===== src/rtl/cpu_pkg.sv =====
// Shared CPU front-end types: fetch buffer entry, fetch FSM states and address helpers.
package cpu_pkg;

  localparam int unsigned XLEN        = 32;
  localparam int unsigned INSTR_BYTES = 4;
  localparam logic [XLEN-1:0] NOP_INSTR = 32'h0000_0013;  // addi x0,x0,0

  typedef struct packed {
    logic [XLEN-1:0] instr;
    logic [XLEN-1:0] pc;
  } fetch_entry_t;

  typedef enum logic [1:0] {IDLE, RUN, FLUSH} fetch_state_t;

  function automatic logic [XLEN-1:0] align_pc(input logic [XLEN-1:0] addr);
    return addr & ~XLEN'(INSTR_BYTES - 1);
  endfunction

endpackage


===== src/rtl/instruction_fetch_unit_if.sv =====
// Fetch unit bus bundle: instruction-memory request/response, redirect and decode handoff.
interface instruction_fetch_unit_if;
  import cpu_pkg::*;

  logic            mem_req_valid;
  logic            mem_req_ready;
  logic [XLEN-1:0] mem_req_addr;
  logic            mem_resp_valid;
  logic [XLEN-1:0] mem_resp_data;
  logic            redirect_valid;
  logic [XLEN-1:0] redirect_pc;
  logic            if_valid;
  logic            if_ready;
  logic [XLEN-1:0] if_instruction;
  logic [XLEN-1:0] if_pc;

  modport master (
    output mem_req_valid, mem_req_addr, if_valid, if_instruction, if_pc,
    input  mem_req_ready, mem_resp_valid, mem_resp_data, redirect_valid, redirect_pc, if_ready
  );

  modport slave (
    input  mem_req_valid, mem_req_addr, if_valid, if_instruction, if_pc,
    output mem_req_ready, mem_resp_valid, mem_resp_data, redirect_valid, redirect_pc, if_ready
  );

endinterface


===== src/rtl/fetch_fifo.sv =====
// Synchronous instruction buffer of fetch entries; head is presented combinationally.
module fetch_fifo
  import cpu_pkg::*;
#(
  parameter int unsigned DEPTH = 2
) (
  input  logic                     clock,
  input  logic                     reset,
  input  logic                     push,
  input  logic                     pop,
  input  logic                     clear,
  input  fetch_entry_t             wdata,
  output fetch_entry_t             rdata,
  output logic                     full,
  output logic                     empty,
  output logic [$clog2(DEPTH):0]   count
);

  localparam int unsigned AW = $clog2(DEPTH);
  localparam int unsigned CW = AW + 1;

  fetch_entry_t    mem_q [DEPTH];
  logic [AW-1:0]   rd_ptr_q;
  logic [AW-1:0]   wr_ptr_q;
  logic [CW-1:0]   count_q;

  // Pointers wrap naturally because DEPTH is a power of two.
  always_ff @(posedge clock or posedge reset) begin
    if (reset) begin
      rd_ptr_q <= '0;
      wr_ptr_q <= '0;
      count_q  <= '0;
      for (int i = 0; i < int'(DEPTH); i++) begin
        mem_q[i] <= '0;
      end
    end else if (clear) begin
      rd_ptr_q <= '0;
      wr_ptr_q <= '0;
      count_q  <= '0;
    end else begin
      if (push) begin
        mem_q[wr_ptr_q] <= wdata;
        wr_ptr_q        <= wr_ptr_q + AW'(1);
      end
      if (pop) begin
        rd_ptr_q <= rd_ptr_q + AW'(1);
      end
      count_q <= count_q + CW'(push) - CW'(pop);
    end
  end

  assign rdata = mem_q[rd_ptr_q];
  assign full  = (count_q == CW'(DEPTH));
  assign empty = (count_q == '0);
  assign count = count_q;

endmodule


===== src/rtl/instruction_fetch_unit.sv =====
// CPU fetch front end: owns the fetch PC, issues credit-limited word reads and buffers
// in-order responses for decode; redirects flush buffered and in-flight work.
module instruction_fetch_unit
  import cpu_pkg::*;
#(
  parameter logic [31:0] RESET_PC   = 32'h0000_0000,
  parameter int unsigned FIFO_DEPTH = 2
) (
  input logic                      clock,
  input logic                      reset,
  instruction_fetch_unit_if.master bus
);

  localparam int unsigned CW = $clog2(FIFO_DEPTH) + 1;

  fetch_state_t    state_q;
  logic [XLEN-1:0] fetch_pc_q;
  logic [XLEN-1:0] resp_pc_q;
  logic [CW-1:0]   outstanding_q;
  logic [CW-1:0]   drop_cnt_q;

  fetch_entry_t    fifo_wdata;
  fetch_entry_t    fifo_rdata;
  logic            fifo_push;
  logic            fifo_pop;
  logic            fifo_full;
  logic            fifo_empty;
  logic [CW-1:0]   fifo_count;

  logic [CW:0]     in_use;
  logic            req_valid;
  logic            req_fire;
  logic            resp;
  logic            redir;
  logic [XLEN-1:0] redir_pc;
  logic [CW-1:0]   redir_drop;

  assign resp     = bus.mem_resp_valid;
  assign redir    = bus.redirect_valid;
  assign redir_pc = align_pc(bus.redirect_pc);

  // Every slot is either awaiting a response or holding one, so the buffer can never overflow.
  assign in_use    = {1'b0, outstanding_q} + {1'b0, fifo_count};
  assign req_valid = (state_q == RUN) && !redir && (in_use < (CW + 1)'(FIFO_DEPTH));
  assign req_fire  = req_valid && bus.mem_req_ready;

  assign redir_drop = outstanding_q - CW'(resp);

  assign fifo_push  = (state_q == RUN) && resp && !redir;
  assign fifo_pop   = !fifo_empty && bus.if_ready && !redir;
  assign fifo_wdata = '{instr: bus.mem_resp_data, pc: resp_pc_q};

  fetch_fifo #(
    .DEPTH (FIFO_DEPTH)
  ) u_fifo (
    .clock (clock),
    .reset (reset),
    .push  (fifo_push),
    .pop   (fifo_pop),
    .clear (redir),
    .wdata (fifo_wdata),
    .rdata (fifo_rdata),
    .full  (fifo_full),
    .empty (fifo_empty),
    .count (fifo_count)
  );

  always_ff @(posedge clock or posedge reset) begin
    if (reset) begin
      state_q       <= IDLE;
      fetch_pc_q    <= RESET_PC;
      resp_pc_q     <= RESET_PC;
      outstanding_q <= '0;
      drop_cnt_q    <= '0;
    end else begin
      if (fifo_push && !fifo_pop) begin
        assert (!fifo_full);
      end
      outstanding_q <= outstanding_q + CW'(req_fire) - CW'(resp);
      if (redir) begin
        // A response landing in the redirect cycle is stale and never counted as a drop.
        fetch_pc_q <= redir_pc;
        resp_pc_q  <= redir_pc;
        drop_cnt_q <= redir_drop;
        state_q    <= (redir_drop != '0) ? FLUSH : RUN;
      end else begin
        if (req_fire) begin
          fetch_pc_q <= fetch_pc_q + XLEN'(INSTR_BYTES);
        end
        case (state_q)
          IDLE: state_q <= RUN;
          RUN: begin
            if (resp) begin
              resp_pc_q <= resp_pc_q + XLEN'(INSTR_BYTES);
            end
          end
          FLUSH: begin
            if (resp) begin
              drop_cnt_q <= drop_cnt_q - CW'(1);
              if (drop_cnt_q == CW'(1)) begin
                state_q <= RUN;
              end
            end else if (drop_cnt_q == '0) begin
              state_q <= RUN;
            end
          end
          default: state_q <= IDLE;
        endcase
      end
    end
  end

  assign bus.mem_req_valid  = req_valid;
  assign bus.mem_req_addr   = fetch_pc_q;
  assign bus.if_valid       = !fifo_empty;
  assign bus.if_instruction = fifo_rdata.instr;
  assign bus.if_pc          = fifo_rdata.pc;

endmodule


===== src/flat_wrapper.sv =====
// flat-port wrapper written by rule: the top's interface ports become plain ports
module instruction_fetch_unit_flat import cpu_pkg::*;
#(
  parameter logic [31:0] RESET_PC   = 32'h0000_0000,
  parameter int unsigned FIFO_DEPTH = 2
)
  (clock, reset, bus_mem_req_valid, bus_mem_req_addr, bus_if_valid, bus_if_instruction, bus_if_pc, bus_mem_req_ready, bus_mem_resp_valid, bus_mem_resp_data, bus_redirect_valid, bus_redirect_pc, bus_if_ready);
  instruction_fetch_unit_if bus_i ();
  input logic clock;
  input logic reset;
  output wire logic [$bits(bus_i.mem_req_valid)-1:0] bus_mem_req_valid;
  output wire logic [$bits(bus_i.mem_req_addr)-1:0] bus_mem_req_addr;
  output wire logic [$bits(bus_i.if_valid)-1:0] bus_if_valid;
  output wire logic [$bits(bus_i.if_instruction)-1:0] bus_if_instruction;
  output wire logic [$bits(bus_i.if_pc)-1:0] bus_if_pc;
  input wire logic [$bits(bus_i.mem_req_ready)-1:0] bus_mem_req_ready;
  input wire logic [$bits(bus_i.mem_resp_valid)-1:0] bus_mem_resp_valid;
  input wire logic [$bits(bus_i.mem_resp_data)-1:0] bus_mem_resp_data;
  input wire logic [$bits(bus_i.redirect_valid)-1:0] bus_redirect_valid;
  input wire logic [$bits(bus_i.redirect_pc)-1:0] bus_redirect_pc;
  input wire logic [$bits(bus_i.if_ready)-1:0] bus_if_ready;
  assign bus_mem_req_valid = bus_i.mem_req_valid;
  assign bus_mem_req_addr = bus_i.mem_req_addr;
  assign bus_if_valid = bus_i.if_valid;
  assign bus_if_instruction = bus_i.if_instruction;
  assign bus_if_pc = bus_i.if_pc;
  assign bus_i.mem_req_ready = bus_mem_req_ready;
  assign bus_i.mem_resp_valid = bus_mem_resp_valid;
  assign bus_i.mem_resp_data = bus_mem_resp_data;
  assign bus_i.redirect_valid = bus_redirect_valid;
  assign bus_i.redirect_pc = bus_redirect_pc;
  assign bus_i.if_ready = bus_if_ready;
  instruction_fetch_unit #(.RESET_PC(RESET_PC), .FIFO_DEPTH(FIFO_DEPTH)) u_core (.clock(clock), .reset(reset), .bus(bus_i));
endmodule

===== config.mk =====
export PLATFORM = ihp-sg13g2
export DESIGN_NAME = instruction_fetch_unit_flat
export DESIGN_NICKNAME = d
export VERILOG_FILES = /design/src/rtl/cpu_pkg.sv /design/src/rtl/instruction_fetch_unit_if.sv /design/src/rtl/fetch_fifo.sv /design/src/rtl/instruction_fetch_unit.sv /design/src/flat_wrapper.sv
export SDC_FILE = /design/constraint.sdc
export NUM_CORES = 1
export LEC_CHECK = 0
export BUFFER_PORTS_ARGS = -buffer_cell sg13g2_buf_2
export CORE_MARGIN = 20
export CORE_UTILIZATION = 50
export DETAILED_ROUTE_END_ITERATION = 7
export GPL_TIMING_DRIVEN = 1
export PLACE_DENSITY = 0.74
export SYNTH_ARGS = -nofsm -noshare
export SYNTH_HDL_FRONTEND = slang
export SYNTH_SLANG_ARGS = --single-unit

===== constraint.sdc =====
create_clock -name clock -period 5.75 [get_ports clock]
set_input_delay 1.4375 -clock clock [delete_from_list [all_inputs] [get_ports clock]]
set_output_delay 1.4375 -clock clock [all_outputs]
set_load 0.01 [all_outputs]

# --- Word level (Yosys, flattened, before mapping) ---
# Index checks and enable logic that the tools add are counted.
totals:
  register_bits: 202
  latch_bits: 0
  ram_bits: 0
  romBits: 0
  input_bits: 70
  output_inout_bits: 98
  mem_count: 0
op_classes:
  addsub: 11
  n_mul: 0
  n_div: 0
  order_cmp: 4
  eq_ne: 6
  shifts: 0
  muxes: 25
  bitwise: 3
  reduce_logical: 24
op_table:
  columns: ["cell", "n"]
  rows:
  - ["two-way mux 64 bit", 4]
  - ["two-way mux 32 bit", 5]
  - ["bitwise mux 128 bit", 1]
  - ["adder 32 x 3 -> 32 bit (second input constant)", 2]
  - ["demux 64 bit (select 1 bit)", 1]
  - ["two-way mux 2 bit", 9]
  - ["nonzero test 2 bit", 7]
  - ["logical AND 1 bit", 8]
  - ["inequality test 4 x 3 -> 1 bit (second input constant)", 2]
  - ["logical NOT 2 bit", 3]
  - ["one-hot mux 2 bit (3 select lines)", 1]
  - ["AND reduction 2 bit", 3]
  - ["subtractor 2 x 1 -> 2 bit", 3]
  - ["adder 2 x 1 -> 2 bit", 2]
  - ["== test 2 x 1 -> 1 bit (second input constant)", 2]
  - ["greater-or-equal comparator 2 bit (second input constant)", 2]
  - ["two-way mux 1 bit", 4]
  - ["NOT 1 -> 2 bit", 2]
  - ["adder 2 x 2 -> 3 bit", 1]
  - ["less-than comparator 3 x 2 -> 1 bit (second input constant)", 1]
  - ["AND reduction 3 bit", 1]
  - ["adder 1 bit (second input constant)", 2]
  - ["== test 2 bit (second input constant)", 1]
  - ["logical NOT 1 bit", 2]
  - ["4 further kinds", 4]

# --- Logic depth before layout (Yosys ltp) ---
# Gate-level depths: netlist (run 1).
depth:
  word_depth: 6
  depth_mapped: 8

# --- By module ---
# Synthesis (run 1) repeated with hierarchy kept, for this count alone.
unflattened:
  cells_unflattened: 789
  hier_area_um2: 17677.4
modules_own_cells:
  columns: ["mod", "instances", "cells_per_inst", "area_each_um2"]
  rows:
  - ["fetch_fifo", 1, 365, 10719.4]
  - ["instruction_fetch_unit", 1, 424, 6958.0]

# --- Worst setup path before layout (run 1) ---
# No wires, ideal clock.
synth_timing:
  path_kind: "input port to output port"
  start: "in bus_redirect_valid"
  end: "out bus_mem_req_valid"
  arrival_time_ns: 2.109
  setup_slack_ns: 2.203
  cell_stages: 5
  n_path_buf: 3
  path_cell_list: "buf_1 -> inv_1 -> buf_1 -> buf_1 -> and4_1"
synth_via:
  elab_chain_len: 3
synth_lines:
  columns: ["item", "line", "source"]
  rows:
  - ["from (decl)", "flat_wrapper.sv:19", "input wire logic [$bits(bus_i.redirect_valid)-1:0] bus_redirect_valid;"]
  - ["logical NOT 1 bit", "instruction_fetch_unit.sv:44", "assign req_valid = (state_q == RUN) && !redir && (in_use < (CW + 1)'(FIFO_DEPTH));"]
  - ["logical AND 1 bit (2 in a row)", "instruction_fetch_unit.sv:44", null]
  - ["to (decl)", "flat_wrapper.sv:11", "output wire logic [$bits(bus_i.mem_req_valid)-1:0] bus_mem_req_valid;"]
# Every way passes these cells.

# --- Worst setup path in the final report (run 1) ---
# Same ends and word-level chain as after synthesis.

==> results.toml, run 1 <==
[clocking]
htree_num_levels = 5
cts_tree = "built"
post_cts_resized = 0
clock-sinks = 194
clk_latency_ps = 370
cts_hold_buf = 0
clk_pin_slew_ps = 30
cts_setup_buffers = 0
cts_buffers = 49
cts_buffer_depth = 3
cts_root_buf = "buf_8"

[critical_path]
cp_max_fo = 7
crit_type = "in -> out"
required_ps = 4310
reg2reg_from = "u_core.state_q[1]"
worst_setup_path_start_kind = "primary input"
worstPathArrival_ps = 1890
rr_worst_depth = 7
end_kind = "output pin"
rrSetupSlack_ps = 3700
rr_endpoint = "u_core.u_fifo.mem_q[42]"

[grt]
antenna_found_initial = 0
track_usage = 0.08001
grt.overflow.total = 0
grt_first_pass_wirelength_um = 47300
grt_max_degree = 17
grt_pass1_vias = 6843

[detailed_routing]
wl_metal3_um = 14920
wire_per_inst_um = 30.88
drtPass1Iterations = 6
drc_errors = 0
wl_metal2_um = 15630
wirelength_um = 30910
dr_total_vias = 6142
viasPerCell = 6.136
routed-wl-metal4_um = 354
drtIter0Drc = 294
antenna_left = 0

[run_status]
violations = "fanout limit"
outcome = "finished, violations left"

[floorplan]
die_x_um = 226.5
n_tap_cell = 0
floorplan.initialDensity = 0.5144
die_y_um = 226.5
coreArea_mm2 = 0.03379
rows = 48
die_area_mm2 = 0.05128
ioPinCount = 168

[sta]
max_slew_margin = 0.7999
setup_viol = 0
fin_setup_tns_ps = 0
drv_fanout = 1
tightest_slew_ps = 501.6
max_freq_mhz = 300.5
finalCritPeriodShare = 0.5788
final.min_clock_period_ps = 3328
finalHoldViolations = 0
finClkSkew_ps = 9.649
final_max_slew_viol_count = 0
grt_setup_unrepaired = "false"

[placement]
post-dp-hpwl_um = 24190
gp_congestion = 0.5597
portBuffers = 161
dp.cells = 950
place_area_mm2 = 0.01879

[hold_path]
whs_endpoint = "u_core.state_q[0]"
hold_start = "u_core.state_q[0]"
min_path_cells = 1
min_path_type = "reg -> reg"

[layout]
final_cell_mix = "233 x mux2_1, 194 x dfrbpq_1, 161 x buf_2"
final_area_mm2 = 0.02031
layout_commonest_cell = "mux2_1"
drive_above_1_share = 0.2258
layout.nets = 1071
final_util = 0.6009
stdcell_count = 1001
insertedDiodeCount = 0
areaGrowthSynthToFinish_pct = 16.82

[synth]
ys_ff_latch = 194
ys.warnings.count = 1
synthDistinctLibCells = 33
syn_inst = 769
syn-cell-area_mm2 = 0.01738
avgSynthCellArea_um2 = 22.60
ys_seq_area_frac = 0.5468
synth-main-ff-cell = "dfrbpq_1"

[pwr]
cellLeakagePower_nw = 999.4
p_per_area_mw_per_mm2 = 233.0
power_mw = 4.732
peakVddDrop_uv = 2224

[flow_run]
drv_cap = 0
-- power breakdown --
part / total [mW] / internal, mW / switching, mW
registers: 2.64 / 2.45 / 0.185
clock network: 1.23 / 0.826 / 0.403
logic: 0.863 / 0.524 / 0.339
-- registers in the layout, indices dropped and copies added (netlist names) --
| signal | flops |
|---|---|
| u_core.u_fifo.mem_q | 124 |
| u_core.bus.mem_req_addr | 30 |
| u_core.resp_pc_q | 30 |
| u_core.drop_cnt_q | 2 |
| u_core.outstanding_q | 2 |
| u_core.state_q | 2 |
| u_core.u_fifo.count | 2 |
| u_core.u_fifo.rd_ptr_q | 1 |
| u_core.u_fifo.wr_ptr_q | 1 |
-- per-layer routing --
metal | vias up | track usage | share of wire
Metal2 | 2743 | 0.1855 | 0.51
Metal1 | 3338 | - | -
Metal4 | 2 | 0 | 0.011
Metal5 | - | 0 | 0.000097
Metal3 | 59 | 0.1391 | 0.48
-- synth_stat cells (all sizes together), types with 3 or more instances --
cell type,number,area share
a21oi,17,0.0089
a221oi,7,0.0058
a22oi,3,0.0019
and2,9,0.0047
and3,4,0.0029
and4,9,0.0075
buf,64,0.038
dfrbpq,194,0.55
inv,21,0.0066
mux2,233,0.24
nand2,25,0.011
nand2b,5,0.0026
nand3,14,0.0073
nand4,16,0.010
nor2,24,0.010
nor2b,9,0.0049
nor3,18,0.0094
nor4,25,0.023
o21ai,5,0.0026
or2,9,0.0048
or4,3,0.0025
xnor2,33,0.028
xor2,20,0.017
-- worst max-delay path: stages --
cell and delay [ps]:
buf_2 80, inv_1 110, and4_1 170, buf_2 90
-- worst max path at each step --
| stage | start | end | cells past startpoint |
|---|---|---|---|
| after CTS | bus_redirect_valid | bus_mem_req_valid | 4 |
| after global routing | bus_redirect_valid | bus_mem_req_valid | 4 |
| final | bus_redirect_valid | bus_mem_req_valid | 4 |
| after global placement | bus_mem_resp_valid | u_core.u_fifo.mem_q[38] | 8 |
| after detailed placement | bus_mem_resp_valid | u_core.u_fifo.mem_q[37] | 8 |
| after floorplan | reset | u_core.bus.mem_req_addr[10] | 1 |
-- area by class of cell --
type | instances | area, um2
clock buffers | 49 | 1504
clock inverters | 2 | 10.89
inverters | 21 | 114.3
repair buffers | 242 | 2048
flip-flops and latches | 194 | 9504
tie cells | 4 | 29.03
multi-input cells | 489 | 7094
fillers | 1617 | 13490
-- metrics by stage --
| step | setup WS [ps] | hold WS (ps) |
|---|---|---|
| after detailed placement | 2296 | 291.6 |
| after global placement | 2354 | 296.8 |
| final | 2422 | 300.4 |
| after floorplan | 814.2 | 271.2 |
| after CTS | 2417 | 299.3 |
| after global routing | 2375 | 318.0 |
-- kinds of logic after synthesis --
logic type / count (synthesis) / synth area share
xor+xnor: 53 / 0.04426
flops: 194 / 0.5468
compound gates: 32 / 0.01920
other cells: 1 / 0.0004175
simple gates: 171 / 0.1015
buf+inv: 85 / 0.04468
mux: 233 / 0.2432
No activity file was read; power rests on OpenSTA's default activity.
==> inputs of run 2 (changes only) <==
==> constraint.sdc (replaced) <==
create_clock -name clock -period 3.1 [get_ports clock]
set_input_delay 0.775 -clock clock [delete_from_list [all_inputs] [get_ports clock]]
set_output_delay 0.775 -clock clock [all_outputs]
set_load 0.01 [all_outputs]
==> run 2 against run 1 <==
The run still ends with fanout limit unresolved. Sequential power increased by 85%. Critical path depth unchanged. Setup slack got worse by 1600 ps. Non-clock buffer count increased by 9. Clock skew decreased by 5.0 ps. First-iteration DRC count decreased by 29%. Clock power increased by 85%. Largest power group unchanged. Highest routed layer is now Metal4.
==> results.toml, run 2 (synthesis results as in run 1) <==
[sta]
setup_viol = 0
final_max_slew_viol_count = 0
max_freq_mhz = 447.5
fin_ws_ps = 865.2
finClkSkew_ps = 4.683
finalHoldViolations = 0
drv_fanout = 1
fin_setup_tns_ps = 0
finalCritPeriodShare = 0.7209
final.min_clock_period_ps = 2235
max_slew_margin = 0.7827
tightest_slew_ps = 544.9
grt_setup_unrepaired = "false"

[clocking]
clk_latency_ps = 370
post_cts_resized = 0
clk_pin_slew_ps = 30
cts_hold_buf = 0
cts_buffers = 49
cts_tree = "built"
cts_root_buf = "buf_8"
cts_buffer_depth = 3
cts_setup_buffers = 0
htree_num_levels = 5
clock-sinks = 194

[grt]
grt_pass1_vias = 6805
grt.busiest_layer = "Metal2"
track_usage = 0.08023
use_metal3 = 0.1392
antenna_found_initial = 0
grt_use_metal2 = 0.1864
grt_max_degree = 17
gr-usage-metal4 = 0
grt.overflow.total = 0
grt_first_pass_wirelength_um = 47580

[floorplan]
ioPinCount = 168
die_y_um = 226.5
n_tap_cell = 0
die_x_um = 226.5
coreArea_mm2 = 0.03379
floorplan.initialDensity = 0.5144
rows = 48
die_area_mm2 = 0.05128

[layout]
final_cell_mix = "233 x mux2_1, 194 x dfrbpq_1, 163 x buf_2"
areaGrowthSynthToFinish_pct = 17.22
drive_above_1_share = 0.2267
top_register = "u_core.u_fifo.mem_q"
fillers = 1626
insertedDiodeCount = 0
layout.nets = 1080
largest_reg_flops = 124
layout_commonest_cell = "mux2_1"

[critical_path]
crit_type = "reg -> out"
end_kind = "output pin"
crit_chain = "buf_1 > buf_1 > mux2_1 > buf_2"
crit_top_cell = "buf_1"
slowest_delay_ps = 280
worst_setup_path_start_kind = "register"
required_ps = 2320
cp_max_fo = 8
cp_slowest_cell = "buf_1"
worstPathArrival_ps = 1460

[placement]
post-dp-hpwl_um = 24580
portBuffers = 161
gp_congestion = 0.5672
pre_cts_slack_ps = 568.6

[pwr]
peakVddDrop_uv = 5091
cellLeakagePower_nw = 992.7
p_per_area_mw_per_mm2 = 430.3

[detailed_routing]
antenna_left = 0
drc_errors = 0
drtPass1Iterations = 4
routed-wl-metal4_um = 177
viasPerCell = 6.133
dr_total_vias = 6194
wl_metal3_um = 14960
wire_per_inst_um = 30.80
drtIter0Drc = 210
wirelength_um = 31110
wl_metal2_um = 15970

[run_status]
violations = "fanout limit"
outcome = "finished, violations left"

[hold_path]
min_path_type = "reg -> reg"

[flow_run]
drv_cap = 0
run 2: changes by cell type in the layout (fill, tap and decap cells not counted), sizes merged:
cell / before / now
buf: 291 / 300
run 2: layer usage:
metal / part of all wire / vias up
Metal5: 0 / -
Metal4: 0.0057 / 0
Metal3: 0.48 / 33
Metal2: 0.51 / 2814
Metal1: - / 3347
run 2: final cells by class:
type / instances / area [um2] / area share
sequential: 194 / 9504 / 0.4664
tie: 4 / 29.03 / 0.001425
clock buffer: 49 / 1504 / 0.07382
timing repair buffer: 251 / 2117 / 0.1039
clock inverter: 2 / 10.89 / 0.0005343
inverter: 21 / 116.1 / 0.005699
multi-input combinational: 489 / 7094 / 0.3482
run 2: worst paths after layout:
kind	startpoint	endpoint	slack, ps	depth (start not counted)
setup / recovery	u_core.u_fifo.rd_ptr_q	bus_if_instruction[15]	870	4
hold / removal	u_core.state_q[0]	u_core.state_q[0]	310	1
setup reg to reg	u_core.state_q[1]	u_core.u_fifo.mem_q[124]	1250	5
hold reg to reg	u_core.state_q[0]	u_core.state_q[0]	310	1
max in group asynchronous	reset	u_core.bus.mem_req_addr[10]	1630	5
min in group asynchronous	reset	u_core.u_fifo.mem_q[42]	670	2
run 2: through the flow:
stage | cells | utilization | hold WS (ps) | power (mW) | cell area (um2)
after global routing | 1010 | 0.6030 | 322.4 | 9.136 | 20380
after detailed placement | 959 | 0.5582 | 299.1 | 6.558 | 18860
after floorplan | 772 | - | 271.2 | 5.931 | 17410
final | 1010 | 0.6030 | 309.2 | 8.767 | 20380
after global placement | 959 | 0.5582 | 294.6 | 6.517 | 18860
after CTS | 1010 | 0.6030 | 309.8 | 8.846 | 20380
run 2: power breakdown:
part / internal (mW) / switching (mW) / total [mW]
clock network: 1.53 / 0.735 / 2.27
registers: 4.55 / 0.337 / 4.89
logic: 0.975 / 0.633 / 1.61
run 2: worst max-delay path: cells and delay by family (launching register included):
kind / cells / cell delay, ps
buf+inv: 3 / 600
flops: 1 / 260
mux: 1 / 220
==> inputs of run 3 (changes only) <==
--- a/config.mk
+++ b/config.mk
@@ -10,7 +10,7 @@
 export CORE_UTILIZATION = 50
 export DETAILED_ROUTE_END_ITERATION = 7
 export GPL_TIMING_DRIVEN = 1
-export PLACE_DENSITY = 0.74
+export PLACE_DENSITY = 0.77
 export SYNTH_ARGS = -nofsm -noshare
 export SYNTH_HDL_FRONTEND = slang
 export SYNTH_SLANG_ARGS = --single-unit
==> constraint.sdc (replaced) <==
create_clock -name clock -period 2.04 [get_ports clock]
set_input_delay 0.51 -clock clock [delete_from_list [all_inputs] [get_ports clock]]
set_output_delay 0.51 -clock clock [all_outputs]
set_load 0.01 [all_outputs]
==> run 3 against run 2 <==
The run still ends with fanout limit unresolved. Clock power rose by 52%. Total power rose by 53%. Clock-buffer cell count did not move. Sequential cell count did not move. Setup slack got worse by 720 ps. First-iteration DRC count rose by 44%. Wire length rose by 2.4%. Global-route usage rose by 0.23 points. Critical path depth rose by 1. Register-to-register slack got worse by 770 ps. Core utilization rose by 0.71 points. Sequential power rose by 52%.
==> results.toml, run 3 (synthesis results as in run 1) <==
[critical_path]
worst_setup_path_start_kind = "register"
crit_top_cell = "buf_1"
critPathTopFamily = "buffers and inverters"
crit_chain = "buf_8 > buf_1 > buf_1 > mux2_1 > buf_2"
worstPathArrival_ps = 1390
end_kind = "output pin"
cp_slowest_cell = "dfrbpq_1"
crit_type = "reg -> out"
slowest_delay_ps = 310
cp_max_fo = 8
crit_buf_inv = 4
required_ps = 1530

[pwr]
power_mw = 13.40
p_sw_frac = 0.1964
peakVddDrop_uv = 11040
p_clk_frac = 0.258
pwr-share-seq = 0.555
power_frac_comb = 0.187
p_int_mw = 10.77
p_per_area_mw_per_mm2 = 649.9
cellLeakagePower_nw = 982.7
power_switching_mw = 2.631

[placement]
place_area_mm2 = 0.01910
gp_congestion = 0.5410
post-dp-hpwl_um = 25010
portBuffers = 161

[grt]
grt_max_degree = 17
grt.overflow.total = 0
grt_pass1_vias = 6890
grt_first_pass_wirelength_um = 48930
track_usage = 0.08253
antenna_found_initial = 0

[layout]
layout.nets = 1089
insertedDiodeCount = 0
final_area_mm2 = 0.02062
largest_reg_flops = 124
top_register = "u_core.u_fifo.mem_q"
final_cell_mix = "233 x mux2_1, 194 x dfrbpq_1, 177 x buf_2"
drive_above_1_share = 0.2483
final_util = 0.6101
areaGrowthSynthToFinish_pct = 18.60
layout_commonest_cell = "mux2_1"

[floorplan]
die_area_mm2 = 0.05128
die_x_um = 226.5
die_y_um = 226.5
coreArea_mm2 = 0.03379
floorplan.initialDensity = 0.5144
n_tap_cell = 0
rows = 48
ioPinCount = 168

[sta]
setup_viol = 0
finClkSkew_ps = 5.762
max_freq_mhz = 527.1
grt_setup_unrepaired = "false"
fin_setup_tns_ps = 0
drv_fanout = 1
finalCritPeriodShare = 0.9300
final_max_slew_viol_count = 0
finalHoldViolations = 0
final.min_clock_period_ps = 1897
max_slew_margin = 0.8350
tightest_slew_ps = 413.7

[clocking]
clk_latency_ps = 370
cts_tree = "built"
cts_setup_buffers = 0
clk_pin_slew_ps = 30
clock-sinks = 194
cts_root_buf = "buf_8"
cts_buffer_depth = 3
cts_buffers = 49
htree_num_levels = 5

[detailed_routing]
drtIter0Drc = 302
viasPerCell = 6.116
drtPass1Iterations = 4
dr_total_vias = 6232
wirelength_um = 31850
wire_per_inst_um = 31.25
drc_errors = 0
antenna_left = 0

[hold_path]
min_path_type = "reg -> reg"

[run_status]
violations = "fanout limit"
outcome = "finished, violations left"

[flow_run]
drv_cap = 0
[run 3: changes by cell type in the layout (fill, tap and decap cells not counted)]
| cell | change |
|---|---|
| buf_1 | -15 |
| buf_2 | +14 |
| buf_8 | +8 |
| inv_2 | -1 |
| buf_4 | +2 |
| inv_4 | +1 |
[run 3: final timing paths]
check | start | endpoint | slack (ps) | depth (start not counted)
max | u_core.u_fifo.rd_ptr_q | bus_if_instruction[7] | 140 | 5
min | u_core.state_q[0] | u_core.state_q[0] | 310 | 1
max reg2reg | u_core.resp_pc_q[6] | u_core.resp_pc_q[25] | 480 | 6
min reg2reg | u_core.state_q[0] | u_core.state_q[0] | 310 | 1
max in group asynchronous | reset | u_core.u_fifo.mem_q[93] | 1030 | 5
min in group asynchronous | reset | u_core.u_fifo.mem_q[35] | 520 | 3
[run 3: through the flow]
stage	cells	hold slack [ps]	setup slack, ps
floorplan	772	271.2	348.5
global placement	968	290.3	261.7
detailed placement	968	297.5	233.9
CTS	1019	305.6	46.89
global route	1019	296.1	19.74
finish	1019	306.3	142.7
[run 3: worst register-to-register path: stages, from the launching register on]
cell and delay, ps:
dfrbpq_1 250, nand4_1 310, or4_1 390, buf_1 140, nor3_1 130, xor2_1 130, mux2_1 90
[run 3: power by group through the flow]
stage	logic [mW]	clock network, mW	registers [mW]
final	2.50	3.46	7.43
after global routing	2.75	3.66	7.55
after CTS	2.56	3.50	7.44
after detailed placement	2.54	0	7.48
after global placement	2.50	0	7.44
after floorplan	1.70	0	7.29
[run 3: final cells by class]
class	instances	area, um2
fill	1612	13180
inverter	21	119.8
clock buffer	49	1504
sequential	194	9504
tie	4	29.03
multi-input combinational	489	7094
clock inverter	2	10.89
timing repair buffer	260	2353
[run 3: timing repair]
item,CTS,global route
resized for setup,0,2
hold buffers,0,0
endpoints found under the setup margin,0,8
[run 3: routing by layer]
metal / routed length [um] / GRT usage / vias to the layer above
Metal4: 491 / 0 / 0
Metal3: 15060 / 0.1395 / 67
Metal1: - / - / 3372
Metal2: 16290 / 0.1964 / 2793
Metal5: 0 / 0 / -
